[src/rtl/ifu_defs.sv]
// Shared definitions for the instruction fetch unit: FSM encodings and PC constants.
// The HALT state exists only when IFU_ALIGN_CHECK_EN is defined.
package ifu_defs;

    localparam logic [31:0] PC_RESET_DFLT = 32'h0000_3000;
    localparam logic [31:0] PC_STEP       = 32'd4;

`ifdef IFU_ALIGN_CHECK_EN
    typedef enum logic [2:0] {
        S_BOOT = 3'd0,
        S_REQ  = 3'd1,
        S_WAIT = 3'd2,
        S_HOLD = 3'd3,
        S_HALT = 3'd4
    } state_t;
`else
    typedef enum logic [2:0] {
        S_BOOT = 3'd0,
        S_REQ  = 3'd1,
        S_WAIT = 3'd2,
        S_HOLD = 3'd3
    } state_t;
`endif

endpackage

[src/rtl/ifu_npc.sv]
// Combinational next-PC selection: jr > jal > taken beq > pc+4.
// Without IFU_ALIGN_CHECK_EN the jr target is forced word-aligned.
module npc
    import ifu_defs::*;
(
    input  logic [31:0] pc4,
    input  logic        br_taken,
    input  logic [15:0] br_offset,
    input  logic        jal,
    input  logic [25:0] j_index,
    input  logic        jr,
    input  logic [31:0] jr_target,
    output logic [31:0] next_pc
);

    logic [31:0] jr_pc;
    logic [31:0] jal_pc;
    logic [31:0] br_pc;

`ifdef IFU_ALIGN_CHECK_EN
    assign jr_pc = jr_target;
`else
    assign jr_pc = jr_target & ~32'd3;
`endif

    assign jal_pc = {pc4[31:28], j_index, 2'b00};
    // Sign-extended word offset; wrap-around is intentionally modulo 2^32.
    assign br_pc  = pc4 + {{14{br_offset[15]}}, br_offset, 2'b00};

    always_comb begin
        next_pc = pc4;
        if (jr)
            next_pc = jr_pc;
        else if (jal)
            next_pc = jal_pc;
        else if (br_taken)
            next_pc = br_pc;
    end

endmodule

[src/rtl/ifu.sv]
// Instruction fetch unit: PC register, fetch FSM over a req/gnt/rvalid memory port,
// and instruction latch. IFU_ALIGN_CHECK_EN enables misaligned-jr detection and HALT.
module ifu
    import ifu_defs::*;
#(
    parameter logic [31:0] PC_RESET = PC_RESET_DFLT
) (
    input  logic        clk,
    input  logic        reset,
    input  logic        advance,
    input  logic        br_taken,
    input  logic [15:0] br_offset,
    input  logic        jal,
    input  logic [25:0] j_index,
    input  logic        jr,
    input  logic [31:0] jr_target,
    output logic        im_req,
    output logic [31:0] im_addr,
    input  logic        im_gnt,
    input  logic        im_rvalid,
    input  logic [31:0] im_rdata,
    output logic [31:0] instr,
    output logic        instr_valid,
    output logic [31:0] pc,
    output logic [31:0] pc4,
    output logic        align_err
);

    state_t      state, next_state;
    logic [31:0] next_pc;
    logic        load_pc;
    logic        misaligned;

    assign pc4     = pc + PC_STEP;
    assign im_addr = pc;

    npc u_npc (
        .pc4       (pc4),
        .br_taken  (br_taken),
        .br_offset (br_offset),
        .jal       (jal),
        .j_index   (j_index),
        .jr        (jr),
        .jr_target (jr_target),
        .next_pc   (next_pc)
    );

`ifdef IFU_ALIGN_CHECK_EN
    assign misaligned = (next_pc[1:0] != 2'b00);
`else
    assign misaligned = 1'b0;
`endif

    always_comb begin
        next_state = state;
        load_pc    = 1'b0;
        case (state)
            S_BOOT: next_state = S_REQ;
            S_REQ:  if (im_gnt)    next_state = S_WAIT;
            S_WAIT: if (im_rvalid) next_state = S_HOLD;
            S_HOLD: begin
                if (advance) begin
`ifdef IFU_ALIGN_CHECK_EN
                    if (misaligned) begin
                        next_state = S_HALT;
                    end else begin
                        next_state = S_REQ;
                        load_pc    = 1'b1;
                    end
`else
                    next_state = S_REQ;
                    load_pc    = 1'b1;
`endif
                end
            end
`ifdef IFU_ALIGN_CHECK_EN
            S_HALT: next_state = S_HALT;
`endif
            default: next_state = S_BOOT;
        endcase
    end

    // im_req and instr_valid are registered decodes of the next state.
    always_ff @(posedge clk or negedge reset) begin
        if (!reset) begin
            state       <= S_BOOT;
            pc          <= PC_RESET;
            im_req      <= 1'b0;
            instr       <= 32'd0;
            instr_valid <= 1'b0;
        end else begin
            state       <= next_state;
            im_req      <= (next_state == S_REQ);
            instr_valid <= (next_state == S_HOLD);
            if (load_pc)
                pc <= next_pc;
            if (state == S_WAIT && im_rvalid)
                instr <= im_rdata;
        end
    end

`ifdef IFU_ALIGN_CHECK_EN
    always_ff @(posedge clk or negedge reset) begin
        if (!reset)
            align_err <= 1'b0;
        else if (state == S_HOLD && advance && misaligned)
            align_err <= 1'b1;
    end
`else
    assign align_err = 1'b0;
`endif

endmodule

[config.mk]
export PLATFORM = ihp-sg13g2
export DESIGN_NAME = ifu
export DESIGN_NICKNAME = d
export VERILOG_FILES = /design/src/rtl/ifu_defs.sv /design/src/rtl/ifu_npc.sv /design/src/rtl/ifu.sv
export SDC_FILE = /design/constraint.sdc
export NUM_CORES = 1
export LEC_CHECK = 0
export ABC_CLOCK_PERIOD_IN_PS = 3000
export BUFFER_PORTS_ARGS = -buffer_cell sg13g2_buf_1
export CAP_MARGIN = 20
export CORE_AREA = 20 20 156 186
export CTS_CLUSTER_DIAMETER = 40
export DETAILED_ROUTE_END_ITERATION = 10
export DIE_AREA = 0 0 176 206
export HOLD_SLACK_MARGIN = 0.1
export PLACE_DENSITY = 0.82
export SLEW_MARGIN = 20
export SYNTH_ARGS = -nofsm -noshare
export SYNTH_HDL_FRONTEND = slang
export SYNTH_SLANG_ARGS = --single-unit
[constraint.sdc]
create_clock -name clk -period 3 [get_ports clk]
set_input_delay 0.45 -clock clk [delete_from_list [all_inputs] [get_ports clk]]
set_output_delay 0.45 -clock clk [all_outputs]
set_load 0.01 [all_outputs]
==> metrics.txt, run 1 <==
status=complete, but fails checks; failing checks=max-fanout violations; min Tclk post-route=2822 ps; count leader, synth=buf_1; post-synthesis simple-gate area fraction=24.39%; max_cap viols=0; tap cells=0; power per cell area=412.8 mW/mm^2; sequential-to-total area share from yosys stat=27.68%; WL per Instance=28.66 um; endpoints failing hold=0; pins over their fanout limit=1; Critical Path Stages=13; Post-synth top cells=buf_1 (108), o21ai_1 (80), nor2_1 (77), a21oi_1 (72), dfrbpq_1 (66); vias per inst=6.276; CTS Buffer Depth=2; Syn. warnings=1; Worst IR Drop VDD=0.01137 V; First DRT Iteration DRCs=537; Post-synth top flop=dfrbpq_1; gr ovfl total=0; Final Non-Filler Cells=1143; crit-path cells=nand4_1 > nor4_2 > and2_1 > xor2_1 > o21ai_1 > a21o_1 > a21o_1 > a221oi_1 > buf_1 > nor3_1 > o21ai_1 > xnor2_1 > a21oi_1; DRC=0; worst slew pin tran=504.5 ps; Rel. slew slack=79.88%; delay-heaviest family, CP=simple AND/OR/NAND/NOR gates; Fmax=354.3 MHz; Critical R2R Capture=im_addr[25]; overall power=5.730 mW; nets@finish=1245; end point of the critical path=im_addr[25]; Crit-path slowest cell=nor4_2; Leakage=584.4 nW; TritonRoute pass-1 iters=5; worst skew pair latency=290 ps; placed cell count=1111; main combinational cell family by area after synthesis=simple AND/OR/NAND/NOR gates; Hold-fix buffers, CTS=0; die width=176 um; Fin Clk Skew=6.477 ps; initial antenna violation count=0; Via Count=7173; vias in the first global route=6908; Yosys top cell area share=27.68%; Final ANT Viol Nets=0; number of inserted diodes=0; Synth area leaders=dfrbpq_1 (28%), mux2_1 (7.8%), buf_1 (6.7%); Compound-Gate Fraction of Synth Area=19.71%; Critical Path Source Type=flip-flop; post-synthesis xor/xnor area fraction=8.823%; Worst path max stage delay=360 ps; clk sinks=66; final WL=32.76 mm; Synth Instances=906; Die ar.=0.03626 mm^2; Area growth, synth to finish=18.84%; CTS buffer count=17; IO Pins=245; root buffer cell=buf_8; WP buf/inv=1; core area=0.02208 mm^2; Tot GR Track Use=11.88%; CTS tree=done; Mean Syn Cell Area=12.89 um^2; global-route wire length before repair=49.20 mm; initial cell density of the core=52.90%; worst reg2reg path startpoint=im_addr[3]; R2R depth=13; Die Ht=206 um; layout cell share with drive strength beyond 1=2.100%; H-tree levels=4; Hold/Removal Path Class=flip-flop to flip-flop; Yosys cell types=34; Data required, critical path=3150 ps; post-synth top area cell=dfrbpq_1; Cell Area, Synth=0.01168 mm^2; mux cell area share after synthesis=7.767%; critical path type=flip-flop to flip-flop; critical path capture point type=flip-flop; Post-DP HPWL=26.37 mm; worst setup path start=im_addr[3]; Clk pin slew, worst setup/hold paths=30 ps; Rows=43; routability cong.=0.6199; Worst R2R Setup Slack=180 ps; port bufs=235; crit path DAT=2970 ps; fin crit share=94.07%; Finish-stage setup viols=0; largest net degree at the start of global routing=17; post-synthesis register bit count=66; CP Max Fanout=7; Slew Viols, Final=0
[layer usage]
layer	global-route usage [%]	vias to the layer above	share of wire, %	wire length, um
Metal1	-	3591	-	-
Metal2	29.55	3303	49	15950
Metal3	18.91	275	47	15250
Metal4	0.3521	4	4.7	1534
Metal5	0	-	0.073	24
[state kept, by name, indices dropped and copies added, names as in the netlist]
signal / cells
instr: 32
im_addr: 30
state: 2
im_req: 1
instr_valid: 1
[repair_timing]
item                                    in CTS  in global routing
resized for setup                            0                  1
endpoints found under the setup margin       0                  5
setup buffers                                0                  1
[layout make-up]
cell class | count | area [um^2]
clock buffer | 17 | 749.3
clock inverter | 14 | 76.20
fill | 1204 | 8197
inverter | 50 | 274.0
multi-input combinational | 658 | 7096
sequential | 66 | 3233
tie | 7 | 50.80
timing repair buffer | 331 | 2402
[per-stage QoR]
stage                     TNS, ps  hold WS [ps]  utilization, %  setup slack, ps  cell area, um^2
after floorplan                 0         325.1               -            602.6            11720
after global placement          0         307.6           59.07            206.7            13040
after detailed placement        0         310.4           59.07            194.2            13040
after CTS                       0         322.1           62.81            100.7            13870
after global routing       -31.25         328.3           62.87           -16.58            13880
final                           0         321.7           62.87            177.8            13880
[power breakdown]
group	internal [mW]	switching, mW	total, mW
combinational	1.02	1.54	2.56
sequential	1.78	0.234	2.01
clock	0.811	0.350	1.16
[worst min-delay path by stage]
stage	cells after the start	slack (ps)	start	end
after detailed placement	1	310	instr[17]	instr[17]
final	1	320	instr[23]	instr[23]
after floorplan	1	330	instr[1]	instr[1]
after global placement	1	310	instr[6]	instr[6]
after CTS	1	320	instr[8]	instr[8]
after global routing	1	330	instr[0]	instr[0]
[cells in the final DEF (no fill, tap or decap), types with 27 or more instances in the layout]
master	Yosys	final
a21oi_1	72	72
a221oi_1	31	31
buf_1	108	331
dfrbpq_1	66	66
inv_1	49	63
mux2_1	50	50
nand2_1	52	52
nand3_1	32	32
nor2_1	77	77
nor3_1	28	27
o21ai_1	80	80
xnor2_1	53	53
[kinds of logic after synthesis]
logic type,count (synthesis)
compound gates,223
other cells,1
buf+inv,181
xor+xnor,71
simple gates,314
mux,50
flops,66
(Power assumes the default switching activity.)
==> run 2, diff against run 1 <==
--- a/config.mk
+++ b/config.mk
@@ -8,12 +8,14 @@
 export ABC_CLOCK_PERIOD_IN_PS = 3000
 export BUFFER_PORTS_ARGS = -buffer_cell sg13g2_buf_1
 export CAP_MARGIN = 20
-export CORE_AREA = 20 20 156 186
+export CELL_PAD_IN_SITES_DETAIL_PLACEMENT = 1
+export CELL_PAD_IN_SITES_GLOBAL_PLACEMENT = 1
+export CORE_AREA = 20 20 177 212
 export CTS_CLUSTER_DIAMETER = 40
 export DETAILED_ROUTE_END_ITERATION = 10
-export DIE_AREA = 0 0 176 206
+export DIE_AREA = 0 0 197 232
 export HOLD_SLACK_MARGIN = 0.1
-export PLACE_DENSITY = 0.82
+export PLACE_DENSITY_LB_ADDON = 0.1
 export SLEW_MARGIN = 20
 export SYNTH_ARGS = -nofsm -noshare
 export SYNTH_HDL_FRONTEND = slang
==> run 2 against run 1 <==
  * The flow still finishes with violations (max-fanout violations)
  * Non-clock buffer count rose by 4
  * Via count fell by 3.1%
  * Clock power barely moved
  * Fmax rose by 2.5%
  * Die area rose by 26%
  * Worst hold slack got worse by 5.8 ps
  * Count of clock-buffer cells in the layout did not move
  * Flip-flop and latch count did not move
  * Sequential share of layout area barely moved
  * Sequential power barely moved
  * First-iteration DRC count fell by 40%
  * Critical path type unchanged
==> metrics.txt, run 2 (synthesis results as in run 1) <==
status=complete, but fails checks; failing checks=max-fanout violations; Tot GR Track Use=10.29%; Critical R2R Capture=im_addr[27]; fillers=2262; Worst R2R Setup Slack=250 ps; Hold-fix buffers, CTS=0; min-delay src=instr[25]; worst slew pin tran=436.6 ps; CP Max Fanout=7; CTS Buffer Depth=2; worst reg2reg path startpoint=im_addr[4]; Fin Clk Skew=15.56 ps; endpoints failing hold=0; layout cell share with drive strength beyond 1=2.354%; Metal3 WL post-DR=17.03 mm; die width=197 um; Worst Hold End=instr[25]; Via Count=6952; delay-heaviest family, CP=simple AND/OR/NAND/NOR gates; Clk pin slew, worst setup/hold paths=30 ps; Data required, critical path=3170 ps; DRC=0; Final ANT Viol Nets=0; Worst path max stage delay=390 ps; WP buf/inv=1; Crit-path slowest cell=a221oi_1; fin crit share=91.81%; post-place instance area=0.01307 mm^2; gr ovfl total=0; hold depth=1; final WL=35.77 mm; global-route wire length before repair=54.06 mm; crit path DAT=2920 ps; Area growth, synth to finish=19.09%; CTS buffer count=17; max FFs per register=32; H-tree levels=4; post-layout instance area=0.01391 mm^2; initial cell density of the core=39.50%; Final Non-Filler Cells=1147; clk sinks=66; Worst IR Drop VDD=0.004490 V; setup TNS=0 ps; Rel. slew slack=82.59%; CTS tree=done; nets@finish=1249; Finish-stage setup viols=0; worst skew pair latency=300 ps; tap cells=0; most flop-heavy register=instr; critical path capture point type=flip-flop; pins over their fanout limit=1; RSZ-0062 raised after global routing=false; Top Layer Used=Metal5; number of inserted diodes=0; critical path type=flip-flop to flip-flop; placed cell count=1114; WL per Instance=31.18 um; Die Ht=232 um; Rows=50; power per cell area=414.4 mW/mm^2; Die ar.=0.04570 mm^2; Critical Path Source Type=flip-flop; R2R depth=13; highest-count cells in the layout ignoring fill and taps=buf_1 (331), o21ai_1 (80), nor2_1 (77); Hold/Removal Path Class=flip-flop to flip-flop; Slew Viols, Final=0; vias per inst=6.061; First DRT Iteration DRCs=320; TritonRoute pass-1 iters=4; largest net degree at the start of global routing=17; initial antenna violation count=0; Post-DP HPWL=29.76 mm; min Tclk post-route=2754 ps; port bufs=235; leading cell type in the layout, fill and taps excluded=buf_1; core area=0.02957 mm^2; crit-path cells=buf_1 > and4_1 > nand2_1 > a21o_1 > a221oi_1 > nand2b_1 > nor3_1 > o21ai_1 > a221oi_1 > nand4_1 > and3_1 > o21ai_1 > a22oi_1; root buffer cell=buf_8; Metal2 WL=18.05 mm; Metal4 Wirelength=684 um; max_cap viols=0; post_cts resized=0; routability cong.=0.5989; worst setup path start=im_addr[4]; Fmax=363.1 MHz; vias in the first global route=7310; Leakage=927.2 nW; IO Pins=245
==> run 2: cell types whose count changed in the layout (fill, tap and decap cells not counted) <==
cell    change
buf_2       +4
nor3_1      +1
nor3_2      -1
==> run 2: area by class of cell <==
type | instances | area [um^2] | share of cell area [%]
clock inverter | 14 | 76.20 | 0.5478
sequential | 66 | 3233 | 23.24
timing repair buffer | 335 | 2439 | 17.53
multi-input combinational | 658 | 7089 | 50.96
tie | 7 | 50.80 | 0.3652
clock buffer | 17 | 749.3 | 5.387
inverter | 50 | 274.0 | 1.969
==> run 2: layer usage <==
metal   vias up  GRT usage, %
Metal1     3605             -
Metal2     3254         24.58
Metal3       91         17.32
Metal4        2             0
Metal5        -             0
==> run 2: what timing repair did <==
action / 4_1_cts / 5_1_grt
setup buffers: 1 / 1
setup endpoints to repair: 2 / 3
pin swaps: 1 / 2
endpoints found under the hold margin: 0 / 0
cloned: 0 / 0
==> run 2: through the flow <==
stage	setup slack, ps	hold WS (ps)	util [%]	power, mW
6_report	245.6	315.9	47.04	5.765
5_1_grt	23.73	324.6	47.04	6.166
3_5_place_dp	149.8	309.0	44.20	4.610
3_3_place_gp	192.0	307.9	44.20	4.579
2_1_floorplan	602.6	325.1	-	3.736
4_1_cts	59.86	316.4	47.01	5.821
==> run 2: worst max path at each step <==
stage / to / slack, ps / cells past startpoint
2_1_floorplan: im_addr[21] / 600 / 15
3_3_place_gp: im_addr[21] / 190 / 15
3_5_place_dp: im_addr[21] / 150 / 15
4_1_cts: pc4[30] / 60 / 9
5_1_grt: pc4[30] / 20 / 9
6_report: im_addr[27] / 250 / 13
==> run 2: where the power goes <==
group,total [mW],internal [mW],switching [mW]
sequential,2.01,1.77,0.232
clock,1.18,0.811,0.368
combinational,2.58,1.03,1.55
total,5.76,3.61,2.15
==> run 3, diff against run 2 <==
--- a/config.mk
+++ b/config.mk
@@ -6,16 +6,17 @@
 export NUM_CORES = 1
 export LEC_CHECK = 0
 export ABC_CLOCK_PERIOD_IN_PS = 3000
-export BUFFER_PORTS_ARGS = -buffer_cell sg13g2_buf_1
+export BUFFER_PORTS_ARGS = -buffer_cell sg13g2_buf_2
 export CAP_MARGIN = 20
 export CELL_PAD_IN_SITES_DETAIL_PLACEMENT = 1
 export CELL_PAD_IN_SITES_GLOBAL_PLACEMENT = 1
-export CORE_AREA = 20 20 177 212
+export CORE_AREA = 18 18 175 210
 export CTS_CLUSTER_DIAMETER = 40
 export DETAILED_ROUTE_END_ITERATION = 10
-export DIE_AREA = 0 0 197 232
+export DIE_AREA = 0 0 193 228
 export HOLD_SLACK_MARGIN = 0.1
 export PLACE_DENSITY_LB_ADDON = 0.1
+export RECOVER_POWER = 50
 export SLEW_MARGIN = 20
 export SYNTH_ARGS = -nofsm -noshare
 export SYNTH_HDL_FRONTEND = slang
==> run 3 against run 2 <==
  * The flow still finishes with violations (max-fanout violations)
  * Worst hold slack better by 1.2 ps
  * Design area up 2.3%
  * Sequential power about the same
  * Combinational power up 4%
  * Sequential share of layout area down 0.52 points
  * Largest power group unchanged
  * Core utilization up 1.1 points
  * Via count up 0.12%
==> metrics.txt, run 3 (synthesis results as in run 1) <==
crit path DAT=2300 ps; CTS buffer count=17; IO Pins=245; Rel. slew slack=80.86%; gr ovfl total=0; most flop-heavy register=instr; number of inserted diodes=0; RSZ-0062 raised after global routing=false; vias in the first global route=7306; worst skew pair latency=300 ps; final WL=36.45 mm; WL per Instance=31.80 um; Final ANT Viol Nets=0; H-tree levels=4; Worst IR Drop VDD=0.01107 V; Post-DP HPWL=30.11 mm; die width=193 um; Worst R2R Setup Slack=260 ps; port bufs=235; vias per inst=6.073; root buffer cell=buf_8; largest net degree at the start of global routing=17; layout cell share with drive strength beyond 1=17.89%; TritonRoute pass-1 iters=5; post-CTS setup buffer count=0; tap cells=0; Slew Viols, Final=0; hold depth=1; Rows=50; power per cell area=413.7 mW/mm^2; worst setup path start=im_addr[4]; Die Ht=228 um; CTS tree=done; worst setup margin=245.4 ps; max FFs per register=32; Hold/Removal Path Class=flip-flop to flip-flop; overall power=5.888 mW; critical path capture point type=primary output; fin crit share=91.82%; leading cell type in the layout, fill and taps excluded=buf_2; worst slew pin tran=479.8 ps; R2R depth=13; Die ar.=0.04400 mm^2; status=complete, but fails checks; Critical R2R Capture=im_addr[27]; crit-path cells=nand4_1 > buf_1 > or3_1 > nor4_2 > and2_1 > and4_1 > and2_1 > nand2_1 > xnor2_1 > buf_2; Crit-path slowest cell=or3_1; highest-count cells in the layout ignoring fill and taps=buf_2 (181), buf_1 (152), o21ai_1 (80); CP Max Fanout=7; post_cts resized=0; Fin Clk Skew=10.83 ps; most used cell, CP=and2_1; critical path type=flip-flop to primary output; fillers=2228; pre-CTS setup slack=172.4 ps; end point of the critical path=pc4[31]; Tot GR Track Use=10.73%; Final Non-Filler Cells=1146; min Tclk post-route=2755 ps; Finish-stage setup viols=0; initial antenna violation count=0; Fmax=363.0 MHz; Metal2 WL=18.84 mm; Critical Path Source Type=flip-flop; Clk pin slew, worst setup/hold paths=30 ps; routability cong.=0.5394; min-delay src=instr[25]; post-layout util=48.12%; DRC=0; setup TNS=0 ps; Leakage=916.7 nW; First DRT Iteration DRCs=331; Hold-fix buffers, CTS=0; Data required, critical path=2550 ps; Area growth, synth to finish=21.84%; initial cell density of the core=39.50%; CTS Buffer Depth=2; failing checks=max-fanout violations; Via Count=6960; worst reg2reg path startpoint=im_addr[4]; endpoints failing hold=0; Metal3 WL post-DR=16.83 mm; clk sinks=66; nets@finish=1248; Worst path max stage delay=290 ps; global-route wire length before repair=53.76 mm; max_cap viols=0; Metal4 Wirelength=773 um; placed cell count=1112; core area=0.02957 mm^2; pins over their fanout limit=1
run 3: worst min-delay path by stage:
stage | endpoint | slack [ps]
floorplan | instr[1] | 330
global placement | instr[26] | 310
detailed placement | instr[1] | 310
CTS | instr[26] | 320
global route | state[0] | 320
finish | instr[25] | 320
run 3: power by group:
part	switching (mW)	internal, mW	total [mW]
combinational	1.56	1.13	2.69
clock	0.354	0.812	1.17
sequential	0.256	1.78	2.03
total	2.17	3.71	5.89
run 3: stage by stage:
step	hold WS, ps	area (um^2)
5_1_grt	317.8	14230
3_5_place_dp	309.2	13480
2_1_floorplan	325.1	11720
4_1_cts	322.4	14300
6_report	317.1	14230
3_3_place_gp	308.8	13480
run 3: area by class of cell:
cell class | count | area [um^2] | share of cell area, %
Clock inverter | 14 | 76.20 | 0.5354
Timing Repair Buffer | 334 | 2760 | 19.39
Multi-Input combinational cell | 658 | 7089 | 49.81
Tie cell | 7 | 50.80 | 0.3570
Sequential cell | 66 | 3233 | 22.72
Clock buffer | 17 | 749.3 | 5.265
Inverter | 50 | 274.0 | 1.925
run 3: critical path, delay by kind of cell, from the launching register on:
family | cells | cell delay [ps]
xor gates and xnor gates | 1 | 150
buffers and inverters | 2 | 300
DFF | 1 | 270
and+or+nand+nor | 7 | 1290
run 3: routing by layer:
layer / track usage [%] / vias up / part of all wire [%]
Metal1: - / 3603 / -
Metal2: 26.04 / 3265 / 52
Metal3: 17.47 / 92 / 46
Metal4: 0.2609 / 0 / 2.1
Metal5: 0 / - / 0
